`src/rtl/hazard_pkg.sv`:
```
// hazard_pkg: shared definitions for the pipeline interlock controller.
//   - RV32 base opcodes used for hazard classification
//   - forward-select encodings driven onto fwd_a / fwd_b
//   - interlock FSM states
//   - shadow-slot and opcode-class structs, plus the RAW match helper
package hazard_pkg;

  localparam logic [6:0] OP_R      = 7'b0110011;
  localparam logic [6:0] OP_I      = 7'b0010011;
  localparam logic [6:0] OP_LOAD   = 7'b0000011;
  localparam logic [6:0] OP_STORE  = 7'b0100011;
  localparam logic [6:0] OP_BRANCH = 7'b1100011;
  localparam logic [6:0] OP_JAL    = 7'b1101111;
  localparam logic [6:0] OP_JALR   = 7'b1100111;
  localparam logic [6:0] OP_LUI    = 7'b0110111;
  localparam logic [6:0] OP_AUIPC  = 7'b0010111;
  localparam logic [6:0] OP_SYSTEM = 7'b1110011;

  localparam logic [1:0] FWD_REG = 2'b00;
  localparam logic [1:0] FWD_MEM = 2'b01;
  localparam logic [1:0] FWD_WB  = 2'b10;

  typedef enum logic [1:0] {
    RUN   = 2'd0,
    DRAIN = 2'd1,
    HALT  = 2'd2
  } state_t;

  // Slot rd is stored at a fixed width so the struct can live here;
  // instances zero-extend their REG_W-wide indices (REG_W <= RD_W_MAX).
  localparam int unsigned RD_W_MAX = 8;

  typedef struct packed {
    logic                valid;
    logic [RD_W_MAX-1:0] rd;
    logic                wen;
    logic                is_load;
    logic                is_ecall;
  } slot_t;

  typedef struct packed {
    logic use_rs1;
    logic use_rs2;
    logic wen;
    logic is_load;
    logic is_ecall;
  } op_info_t;

  // RAW match of one source index against one in-flight producer; x0 never matches.
  function automatic logic slot_hit(slot_t s, logic [RD_W_MAX-1:0] src);
    return s.valid && s.wen && (src != '0) && (s.rd == src);
  endfunction

endpackage

```
`src/rtl/hazard_ctrl_op_class.sv`:
```
// op_class: combinational opcode classifier.
//   opcode : 7-bit major opcode of the instruction in decode
//   info   : {use_rs1, use_rs2, wen, is_load, is_ecall}
// wen here is the raw class write-enable; the rd != 0 qualification is left
// to the consumer, which has the rd field.
module op_class
  import hazard_pkg::*;
(
  input  logic [6:0] opcode,
  output op_info_t   info
);

  always_comb begin
    info = '0;
    case (opcode)
      OP_R:      begin info.use_rs1 = 1'b1; info.use_rs2 = 1'b1; info.wen = 1'b1; end
      OP_STORE,
      OP_BRANCH: begin info.use_rs1 = 1'b1; info.use_rs2 = 1'b1; end
      OP_I,
      OP_JALR:   begin info.use_rs1 = 1'b1; info.wen = 1'b1; end
      OP_LOAD:   begin info.use_rs1 = 1'b1; info.wen = 1'b1; info.is_load = 1'b1; end
      OP_JAL,
      OP_LUI,
      OP_AUIPC:  info.wen = 1'b1;
      OP_SYSTEM: info.is_ecall = 1'b1;
      default:   info = '0;
    endcase
  end

endmodule

```
`src/rtl/hazard_ctrl.sv`:
```
// hazard_ctrl: interlock controller for the 5-stage pipeline, beside decode.
//   clock, reset_n        : rising-edge clock, async active-low reset
//   d_valid/d_opcode/d_rd/d_rs1/d_rs2 : instruction currently in ID
//   e_redirect            : taken branch/jump in EX
//   stall_f, stall_d      : hold PC / hold IF/ID
//   flush_d, bubble_e     : invalidate IF/ID / load NOP into ID/EX
//   fwd_a, fwd_b          : registered EX operand selects (00 rf, 01 MEM, 10 WB)
//   halt                  : sticky, set once an ECALL has drained the pipe
// EX/MEM/WB occupancy is shadowed in three slots; the regfile bypasses
// same-cycle WB writes, so only EX and MEM are compared.
module hazard_ctrl
  import hazard_pkg::*;
#(
  parameter bit          FWD_EN = 1'b1,
  parameter int unsigned REG_W  = 5
) (
  input  logic             clock,
  input  logic             reset_n,
  input  logic             d_valid,
  input  logic [6:0]       d_opcode,
  input  logic [REG_W-1:0] d_rd,
  input  logic [REG_W-1:0] d_rs1,
  input  logic [REG_W-1:0] d_rs2,
  input  logic             e_redirect,
  output logic             stall_f,
  output logic             stall_d,
  output logic             flush_d,
  output logic             bubble_e,
  output logic [1:0]       fwd_a,
  output logic [1:0]       fwd_b,
  output logic             halt
);

  op_info_t info;
  state_t   state;
  slot_t    ex_s, mem_s, wb_s, ex_n;

  logic [RD_W_MAX-1:0] rd_x, rs1_x, rs2_x;
  logic run, ex_a, ex_b, mem_a, mem_b, hazard, redirect, stall, issue;
  logic [1:0] fa_n, fb_n;
  logic unused_slot_bits;

  op_class u_op_class (
    .opcode (d_opcode),
    .info   (info)
  );

  assign rd_x  = RD_W_MAX'(d_rd);
  assign rs1_x = RD_W_MAX'(d_rs1);
  assign rs2_x = RD_W_MAX'(d_rs2);

  assign run   = (state == RUN);
  assign ex_a  = info.use_rs1 & slot_hit(ex_s,  rs1_x);
  assign ex_b  = info.use_rs2 & slot_hit(ex_s,  rs2_x);
  assign mem_a = info.use_rs1 & slot_hit(mem_s, rs1_x);
  assign mem_b = info.use_rs2 & slot_hit(mem_s, rs2_x);

  // With forwarding only a load in EX cannot be bypassed in time; without it
  // any in-flight producer in EX or MEM holds the consumer in ID.
  assign hazard = d_valid & run &
                  (FWD_EN ? ((ex_a | ex_b) & ex_s.is_load)
                          : (ex_a | ex_b | mem_a | mem_b));

  // A redirect is only meaningful if a real branch occupies EX; it kills the
  // ID instruction, so it takes priority over any stall on that instruction.
  assign redirect = run & ex_s.valid & e_redirect;
  assign stall    = hazard & ~redirect;
  assign issue    = d_valid & run & ~hazard & ~redirect;

  assign stall_f  = stall | (state == DRAIN) | (state == HALT);
  assign stall_d  = stall | (state == HALT);
  assign flush_d  = redirect | (state == DRAIN);
  assign bubble_e = stall | redirect;

  always_comb begin
    ex_n = '0;
    fa_n = FWD_REG;
    fb_n = FWD_REG;
    if (issue) begin
      ex_n.valid    = 1'b1;
      ex_n.rd       = rd_x;
      ex_n.wen      = info.wen & (d_rd != '0);
      ex_n.is_load  = info.is_load;
      ex_n.is_ecall = info.is_ecall;
      if (FWD_EN) begin
        fa_n = ex_a ? FWD_MEM : (mem_a ? FWD_WB : FWD_REG);
        fb_n = ex_b ? FWD_MEM : (mem_b ? FWD_WB : FWD_REG);
      end
    end
  end

  assign unused_slot_bits = ^{wb_s, mem_s.is_load, mem_s.is_ecall, ex_s.is_ecall};

  always_ff @(posedge clock or negedge reset_n) begin
    if (!reset_n) begin
      state <= RUN;
      ex_s  <= '0;
      mem_s <= '0;
      wb_s  <= '0;
      fwd_a <= FWD_REG;
      fwd_b <= FWD_REG;
      halt  <= 1'b0;
    end else begin
      wb_s  <= mem_s;
      mem_s <= ex_s;
      ex_s  <= ex_n;
      fwd_a <= fa_n;
      fwd_b <= fb_n;
      case (state)
        RUN:   if (issue && info.is_ecall) state <= DRAIN;
        DRAIN: if (!ex_s.valid && !mem_s.valid && !wb_s.valid) begin
                 state <= HALT;
                 halt  <= 1'b1;
               end
        HALT:  halt <= 1'b1;
        default: state <= RUN;
      endcase
    end
  end

endmodule

```
`config.mk`:
```
export PLATFORM = asap7
export DESIGN_NAME = hazard_ctrl
export DESIGN_NICKNAME = d
export VERILOG_FILES = /design/src/rtl/hazard_pkg.sv /design/src/rtl/hazard_ctrl_op_class.sv /design/src/rtl/hazard_ctrl.sv
export SDC_FILE = /design/constraint.sdc
export NUM_CORES = 1
export LEC_CHECK = 0
export ABC_CLOCK_PERIOD_IN_PS = 735
export BUFFER_PORTS_ARGS = -buffer_cell BUFx2_ASAP7_75t_R
export CAP_MARGIN = 20
export CORE_MARGIN = 1
export CORE_UTILIZATION = 58
export CORNER = TC
export CTS_BUF_LIST = BUFx8_ASAP7_75t_R BUFx16f_ASAP7_75t_R
export CTS_CLUSTER_SIZE = 14
export DETAILED_ROUTE_END_ITERATION = 7
export PLACE_DENSITY = 0.86
export SYNTH_ARGS = -nofsm -noshare
export SYNTH_HDL_FRONTEND = slang
export SYNTH_SLANG_ARGS = --single-unit
export TNS_END_PERCENT = 1
```
`constraint.sdc`:
```
# times in ps, capacitances in fF
create_clock -name clock -period 735 [get_ports clock]
set_input_delay 147 -clock clock [delete_from_list [all_inputs] [get_ports clock]]
set_output_delay 147 -clock clock [all_outputs]
set_load 0.5 [all_outputs]
```
==> impl_metrics.yaml, run 1 <==
critical_path:
  cp_common_cell: "BUFx2"
  path_cells: "BUFx2 > XOR2x2 > AND4x1 > AND4x2 > AO21x1 > AND3x1 > AO211x2 > BUFx2"
  end_kind: "primary output"
  crit_type: "primary input to primary output"
  worst_path_max_delay_cell: "AND4x2"
  reg2reg_to: "ex_s[2]"
  slowest_delay_ps: 41
  cp-start-kind: "primary input"
  crit_fanout: 4
  critPathRequiredTime_ps: 588
  timing.rr.start: "ex_s[3]"
  path_delay_family: "simple AND/OR/NAND/NOR gates"
  r2r_slack_ps: 429
  arrival_ps: 376
  reg2regPathDepth: 6
  crit_buf_inv: 2
clocking:
  post-cts-setup-buffers: 0
  h-tree-depth: 1
  clock_tree.buffer_depth: 2
  cts_root_buffer: "BUFx8"
  cts_resized: 0
  insertion_delay_ps: 45
  clk_pin_slew_worst_paths_ps: 16
  holdBufCountCts: 0
  cts_tree: "built"
  numCtsBuffers: 3
  cts.sinks: 23
routing:
  via_count: 1307
  firstDrtPassIters: 2
  wirelength_um: 352
  wl_per_cell_um: 1.59
  ant_nets: 0
  vias_per_cell: 5.91
  drtIter0Drc: 2
  drc_errors: 0
timing:
  period_minus_slack_ps: 523
  worst_clock_skew_ps: 1.76
  fin_crit_sh_pct: 71.2
  setup_violations: 0
  tightest_slew_ps: 99.2
  setup_ws_ps: 212
  rsz0062_at_grt: "no"
  maxSlewHeadroom_pct: 69.0
  timing.fmax_ghz: 1.91
  final_max_slew_viol_count: 0
  hold_violations: 0
  fin_tns_setup_ps: 0
cells_and_area:
  fin_cells: 221
  areaGrowthSynthToFinish_pct: 26.6
  drive_gt1_share_pct: 43.1
  fillers: 158
  antenna_cells: 0
  final_nets: 208
synthesis:
  synth.top_cell.area_share_pct: 45.9
  synth_adder_area_share_pct: 0
  ys_seq_elements: 23
  yosysSeqAreaShare_pct: 45.9
  yosysWarnings: 1
  synth_ff_type: "DFFASRHQNx1"
  syn_area_um2: 19.0
  async_flop_share_pct: 100
  netlist_instances: 122
  synth_xor_area_share_pct: 17.2
  synth_compound_area_share_pct: 8.53
  synth_area_per_cell_um2: 0.156
  synth_top_area_cell: "DFFASRHQNx1"
  synth.area.top_cells: "DFFASRHQNx1 46%, XOR2x2 14%, INVx1 5.3%"
  synth_simple_gate_area_share_pct: 22.0
  synth_comb_area_leader: "simple AND/OR/NAND/NOR gates"
  synth.distinct_cells: 26
min_path:
  worstHoldStart: "ex_s[2]"
  hold_path.class: "flop to flop"
  worst_hold_path.num_cells: 1
  holdPathEnd: "mem_s[2]"
global_route:
  grt-ovfl-total: 0
  grt_use_total_pct: 7.78
  grt_pass1_wl_um: 581
  grt_max_degree: 24
  grt_pass1_vias: 1354
place:
  dp_cells: 217
  numPortBuffers: 34
  dp_hpwl_um: 300
  gp_congestion: 0.529
  dpl_worst_slack_ps: 215
floorplanning:
  rows: 20
  ioPinCount: 35
  core_um2: 30.6
  die_h_um: 7.72
  start_util_pct: 62.0
  die_x_um: 7.72
  die-area_um2: 59.6
outcome:
  outcome: "finished, final reports clean"
power_and_ir_drop:
  pwr_density_cell_nw_per_um2: 3490
  peakVddDrop_uv: 2550
  p_leak_uw: 0.0157
flow_run:
  maxCapViolations: 0
[registers in the layout, summed over array words and instances (netlist names)]
signal and flops:
fwd_b 2, mem_s 7, fwd_a 2, halt 1
ex_s 8, wb_s 1, state 2
[worst reg2reg max path: stages (launching register included)]
cell and delay [ps]:
DFFASRHQNx1 74, XOR2x2 42, AND4x1 31, AND4x2 41, AOI21x1 12, OA211x2 49, OA211x2 50
[per-layer routing]
| layer | global-route usage, % | wire length (µm) | up-vias |
|---|---|---|---|
| M1 | - | - | 498 |
| M7 | 0 | 0 | - |
| M3 | 17.8 | 195 | 79 |
| M5 | 3.86 | 23 | 0 |
| M6 | 0 | 0 | 0 |
| M2 | 14.0 | 104 | 703 |
| M4 | 2.17 | 29 | 27 |
[area by class of cell]
| type | count | area (µm²) | area share [%] |
|---|---|---|---|
| clock buffers | 3 | 0.525 | 2.18 |
| clock inverters | 1 | 0.0583 | 0.243 |
| inverters | 23 | 1.01 | 4.19 |
| multi-input cells | 74 | 9.07 | 37.7 |
| flip-flops and latches | 23 | 8.72 | 36.3 |
| well taps | 40 | 1.17 | 4.85 |
| tie cells | 23 | 1.01 | 4.19 |
| repair buffers | 34 | 2.48 | 10.3 |
[through the flow]
step / hold WS, ps / area, µm² / utilization, % / total power (µW)
final: 52.6 / 24.0 / 78.5 / 83.8
after global routing: 53.8 / 24.0 / 78.5 / 86.8
after CTS: 52.7 / 24.0 / 78.5 / 84.2
after detailed placement: 53.0 / 23.4 / 76.6 / 58.7
after global placement: 52.7 / 23.4 / 76.6 / 58.0
after floorplan: 51.9 / 19.9 / - / 51.6
[logic make-up after synthesis]
kind of cell    count (synthesis)
compound gates                 14
flops                          23
simple gates                   40
other cells                     1
buf+inv                        24
xor+xnor                       20
[how the worst max path moves through the flow]
stage                     start      end  slack, ps  cells past startpoint
floorplan           d_opcode[0]  stall_f        260                      6
global placement    d_opcode[6]  stall_f        218                      8
detailed placement  d_opcode[6]  stall_f        215                      8
CTS                    d_rs1[4]  stall_f        212                      8
global route           d_rs1[4]  stall_f        206                      8
finish                 d_rs1[4]  stall_f        212                      8
[synthesized netlist by cell type, drive strengths merged (2+ instances only)]
cell,count
NAND2,2
XOR2,20
AND5,6
AO21,4
AND2,11
OR5,3
NOR2,4
OA21,3
OA211,3
DFFASRHQN,23
INV,23
AND3,7
AND4,5
[power by group]
| group | switching (µW) | internal, µW |
|---|---|---|
| combinational | 10.8 | 14.1 |
| sequential | 3.55 | 29.9 |
| clock | 11.3 | 14.3 |
| total | 25.6 | 58.2 |
[cells in the final DEF, fill, tap and decap left out, types with 2 or more instances in the layout]
cell | netlist | routed
AO21x1 | 4 | 4
BUFx8 | 0 | 3
NOR2x1 | 4 | 4
TIEHIx1 | 1 | 23
AND3x1 | 7 | 7
AND4x1 | 3 | 3
BUFx2 | 0 | 34
XOR2x2 | 16 | 16
INVx1 | 23 | 23
NAND2x1 | 2 | 2
OR5x1 | 2 | 2
OA21x2 | 3 | 3
XOR2x1 | 4 | 4
DFFASRHQNx1 | 23 | 23
AND4x2 | 2 | 2
AND2x2 | 10 | 10
AND5x1 | 5 | 5
OA211x2 | 3 | 3
(Power assumes the default switching activity.)
==> run 2, diff against run 1 <==
--- a/config.mk
+++ b/config.mk
@@ -5,16 +5,16 @@
 export SDC_FILE = /design/constraint.sdc
 export NUM_CORES = 1
 export LEC_CHECK = 0
-export ABC_CLOCK_PERIOD_IN_PS = 735
+export ABC_CLOCK_PERIOD_IN_PS = 450
 export BUFFER_PORTS_ARGS = -buffer_cell BUFx2_ASAP7_75t_R
 export CAP_MARGIN = 20
 export CORE_MARGIN = 1
-export CORE_UTILIZATION = 58
+export CORE_UTILIZATION = 49
 export CORNER = TC
 export CTS_BUF_LIST = BUFx8_ASAP7_75t_R BUFx16f_ASAP7_75t_R
 export CTS_CLUSTER_SIZE = 14
 export DETAILED_ROUTE_END_ITERATION = 7
-export PLACE_DENSITY = 0.86
+export PLACE_DENSITY = 0.77
 export SYNTH_ARGS = -nofsm -noshare
 export SYNTH_HDL_FRONTEND = slang
 export SYNTH_SLANG_ARGS = --single-unit
==> constraint.sdc (replaced) <==
# times in ps, capacitances in fF
create_clock -name clock -period 450 [get_ports clock]
set_input_delay 90 -clock clock [delete_from_list [all_inputs] [get_ports clock]]
set_output_delay 90 -clock clock [all_outputs]
set_load 0.5 [all_outputs]
==> impl_metrics.yaml, run 2 (synthesis results as in run 1) <==
outcome:
  outcome: "finished, final reports clean"
floorplanning:
  ioPinCount: 35
  rows: 22
  die-area_um2: 67.6
  core_um2: 36.6
  die_h_um: 8.22
  start_util_pct: 51.9
  die_x_um: 8.22
place:
  dpl_worst_slack_ps: 44.0
  gp_congestion: 0.504
  dp_cells: 221
  numPortBuffers: 34
  dp_hpwl_um: 276
routing:
  drc_errors: 0
  ant_nets: 0
  wirelength_um: 321
  vias_per_cell: 5.46
  via_count: 1229
  wl_m2_um: 106
  wl_per_cell_um: 1.43
  drtIter0Drc: 24
  firstDrtPassIters: 2
  wl_m3_um: 164
  dr_wl_m4_um: 28
cells_and_area:
  utilization_pct: 66.0
  drive_gt1_share_pct: 42.5
  fillers: 200
  mostFrequentLayoutCell: "BUFx2"
  final_nets: 208
  largest_reg_flops: 8
  reg_top3: "ex_s: 8 flops, mem_s: 7 flops"
  areaGrowthSynthToFinish_pct: 27.1
  largest_register: "ex_s"
  fin_cells: 225
  antenna_cells: 0
  final_cell_mix: "34 x BUFx2, 24 x INVx1, 23 x DFFASRHQNx1, 23 x TIEHIx1, 16 x XOR2x2"
critical_path:
  crit_buf_inv: 1
  path_cells: "XOR2x2 > AND4x1 > AND4x2 > AO21x1 > AND3x1 > AO211x2 > BUFx2"
  crit_fanout: 4
  arrival_ps: 334
  slowest_delay_ps: 74
  cp-start-kind: "flop"
  worst_path_max_delay_cell: "DFFASRHQNx1"
  crit_type: "flop to primary output"
  critPathRequiredTime_ps: 360
  path_delay_family: "simple AND/OR/NAND/NOR gates"
  end_kind: "primary output"
global_route:
  grt-ovfl-total: 0
  grt_max_degree: 24
  grt_pass1_wl_um: 566
  m3_usage_pct: 14.1
  use_m2_pct: 12.1
  use_m4_pct: 2.83
  grt_use_total_pct: 6.55
  top_usage_layer: "M3"
  grt_pass1_vias: 1327
clocking:
  cts_resized: 0
  numCtsBuffers: 3
  cts_tree: "built"
  cts.sinks: 23
  cts_root_buffer: "BUFx8"
  clk_pin_slew_worst_paths_ps: 16
  h-tree-depth: 1
  clock_tree.buffer_depth: 2
  insertion_delay_ps: 45
  holdBufCountCts: 0
  post-cts-setup-buffers: 0
timing:
  period_minus_slack_ps: 424
  worst_clock_skew_ps: 1.55
  fin_crit_sh_pct: 94.2
  maxSlewHeadroom_pct: 68.3
  rsz0062_at_grt: "no"
  timing.fmax_ghz: 2.36
  setup_ws_ps: 26.2
  tightest_slew_ps: 102
  hold_violations: 0
  fin_tns_setup_ps: 0
  setup_violations: 0
  final_max_slew_viol_count: 0
power_and_ir_drop:
  peakVddDrop_uv: 2160
  netSwitchingPower_uw: 40.9
  p_int_uw: 94.9
  swShare_pct: 30.1
  pwr-share-comb_pct: 29.6
  p_leak_uw: 0.0156
  pwr-share-clk_pct: 30.4
  seq_power_share_pct: 40.0
  pwr_density_cell_nw_per_um2: 5630
min_path:
  hold_path.class: "flop to flop"
flow_run:
  maxCapViolations: 0
-- run 2: cell types whose count changed in the layout (fill, tap and decap cells not counted) --
cell,previous run,this run
INVx1,23,24
INVx2,1,0
-- run 2: stage by stage --
| step | total power (µW) | hold WS [ps] | instance area, µm² |
|---|---|---|---|
| floorplan | 84.2 | 51.9 | 19.9 |
| global placement | 94.9 | 53.2 | 23.6 |
| detailed placement | 95.8 | 53.3 | 23.6 |
| CTS | 137 | 53.1 | 24.1 |
| global route | 141 | 54.1 | 24.1 |
| finish | 136 | 52.6 | 24.1 |
-- run 2: layout make-up --
class | instances | area, µm² | area share [%]
multi-input cells | 74 | 9.07 | 37.6
flip-flops and latches | 23 | 8.72 | 36.1
repair buffers | 34 | 2.48 | 10.3
well taps | 44 | 1.28 | 5.32
inverters | 23 | 1.01 | 4.17
tie cells | 23 | 1.01 | 4.17
clock buffers | 3 | 0.525 | 2.18
clock inverters | 1 | 0.0437 | 0.181
-- run 2: metal layers --
layer	part of all wire, %	vias up
M5	6.5	0
M6	0	0
M3	51	63
M7	0	-
M2	33	649
M1	-	497
M4	8.7	20
-- run 2: power by group through the flow --
stage / combinational [µW] / clock, µW / sequential, µW
2_1_floorplan: 29.6 / 0 / 54.6
3_5_place_dp: 40.4 / 0 / 55.4
4_1_cts: 40.5 / 41.8 / 54.4
6_report: 40.2 / 41.3 / 54.3
5_1_grt: 42.4 / 43.8 / 54.8
3_3_place_gp: 39.7 / 0 / 55.3
-- run 2: worst paths after layout --
path / from / endpoint / slack [ps] / cells past startpoint
max: ex_s[3] / stall_f / 26 / 7
min: ex_s[2] / mem_s[2] / 53 / 1
max reg2reg: ex_s[3] / ex_s[2] / 149 / 6
min reg2reg: ex_s[2] / mem_s[2] / 53 / 1
max in group asynchronous: reset_n / ex_s[5] / 368 / 1
min in group asynchronous: reset_n / mem_s[3] / 54 / 1
==> run 3, diff against run 2 <==
--- a/config.mk
+++ b/config.mk
@@ -11,7 +11,6 @@
 export CORE_MARGIN = 1
 export CORE_UTILIZATION = 49
 export CORNER = TC
-export CTS_BUF_LIST = BUFx8_ASAP7_75t_R BUFx16f_ASAP7_75t_R
 export CTS_CLUSTER_SIZE = 14
 export DETAILED_ROUTE_END_ITERATION = 7
 export PLACE_DENSITY = 0.77
==> impl_metrics.yaml, run 3 (synthesis results as in run 1) <==
timing:
  hold_violations: 0
  period_minus_slack_ps: 433
  worst_clock_skew_ps: 4.27
  timing.fmax_ghz: 2.31
  setup_ws_ps: 17.4
  tightest_slew_ps: 99.0
  fin_tns_setup_ps: 0
  setup_violations: 0
  fin_hold_ws_ps: 46.5
  final_max_slew_viol_count: 0
  rsz0062_at_grt: "no"
  maxSlewHeadroom_pct: 69.1
  fin_crit_sh_pct: 96.1
global_route:
  grt_max_degree: 24
  grt_use_total_pct: 6.48
  grt-ovfl-total: 0
  grt_pass1_vias: 1315
  grt_pass1_wl_um: 561
min_path:
  hold_path.class: "primary input to async pin"
place:
  dpl_cell_area_um2: 23.6
  dp_hpwl_um: 276
  gp_congestion: 0.504
  numPortBuffers: 34
  dpl_worst_slack_ps: 44.0
cells_and_area:
  final_cell_mix: "38 x BUFx2, 23 x INVx1, 23 x DFFASRHQNx1, 23 x TIEHIx1, 16 x XOR2x2"
  largest_reg_flops: 8
  mostFrequentLayoutCell: "BUFx2"
  drive_gt1_share_pct: 43.1
  antenna_cells: 0
  reg_top3: "ex_s: 8 flops, mem_s: 7 flops"
  areaGrowthSynthToFinish_pct: 25.7
  fillers: 198
  design_area_um2: 23.9
  multi_input_area_um2: 9.07
  final_nets: 208
  largest_register: "ex_s"
  seq_area_um2: 8.72
outcome:
  outcome: "finished, final reports clean"
critical_path:
  end_kind: "primary output"
  critPathRequiredTime_ps: 360
  crit_fanout: 4
  arrival_ps: 343
  cp-start-kind: "flop"
  crit_type: "flop to primary output"
floorplanning:
  rows: 22
  start_util_pct: 51.9
  core_um2: 36.6
  die-area_um2: 67.6
  die_h_um: 8.22
  ioPinCount: 35
  die_x_um: 8.22
clocking:
  clk_pin_slew_worst_paths_ps: 37
  h-tree-depth: 1
  cts_resized: 0
  holdBufCountCts: 0
  cts_root_buffer: "BUFx2"
  insertion_delay_ps: 48
  cts.sinks: 23
  cts_tree: "built"
  clock_tree.buffer_depth: 2
  numCtsBuffers: 3
  post-cts-setup-buffers: 0
power_and_ir_drop:
  total_power_uw: 120
  peakVddDrop_uv: 1560
  p_leak_uw: 0.0152
  pwr_density_cell_nw_per_um2: 5040
routing:
  drc_errors: 0
  ant_nets: 0
  firstDrtPassIters: 2
  drtIter0Drc: 14
  wl_per_cell_um: 1.41
  wirelength_um: 317
  vias_per_cell: 5.52
  via_count: 1243
flow_run:
  maxCapViolations: 0
-- run 3: cell count changes in the layout (fill, tap and decap cells not counted) --
cell	change
BUFx8	-3
INVx1	-1
BUFx2	+4
-- run 3: through the flow --
step,util (%),cells
6_report,65.2,225
3_5_place_dp,64.4,221
2_1_floorplan,-,144
3_3_place_gp,64.4,221
5_1_grt,65.2,225
4_1_cts,65.2,225
-- run 3: worst paths after layout --
check / end / depth (start not counted) / from / slack [ps]
hold reg to reg: mem_s[2] / 1 / ex_s[2] / 51
hold / removal: mem_s[3] / 1 / reset_n / 47
setup reg to reg: ex_s[2] / 6 / ex_s[3] / 145
setup / recovery: stall_f / 7 / ex_s[3] / 17
min in group clock: mem_s[2] / 1 / ex_s[2] / 51
max in group asynchronous: ex_s[5] / 1 / reset_n / 375
-- run 3: layout make-up --
| cell class | instances | area share [%] |
|---|---|---|
| clock buffers | 4 | 1.22 |
| repair buffers | 34 | 10.4 |
| tie cells | 23 | 4.22 |
| well taps | 44 | 5.38 |
| flip-flops and latches | 23 | 36.6 |
| multi-input cells | 74 | 38.0 |
| inverters | 23 | 4.22 |
-- run 3: report_power, final --
group          switching [µW]  internal (µW)  total, µW
clock                    17.2           9.10       26.3
sequential               5.55           48.3       53.8
combinational            17.2           23.0       40.2
total                    39.9           80.3        120
-- run 3: routing by layer --
metal  track usage [%]  wire [µm]  up-vias
M7                   0          0        -
M6                   0          0        0
M5                3.35         21        0
M4                2.64         29       20
M3                13.6        161       61
M2                12.2        105      665
M1                   -          -      497
-- run 3: critical path, stage by stage, from the launching register on --
cell and delay, ps:
DFFASRHQNx1 81, XOR2x2 42, AND4x1 29, AND4x2 41, AO21x1 24, AND3x1 30, AO211x2 30, BUFx2 17
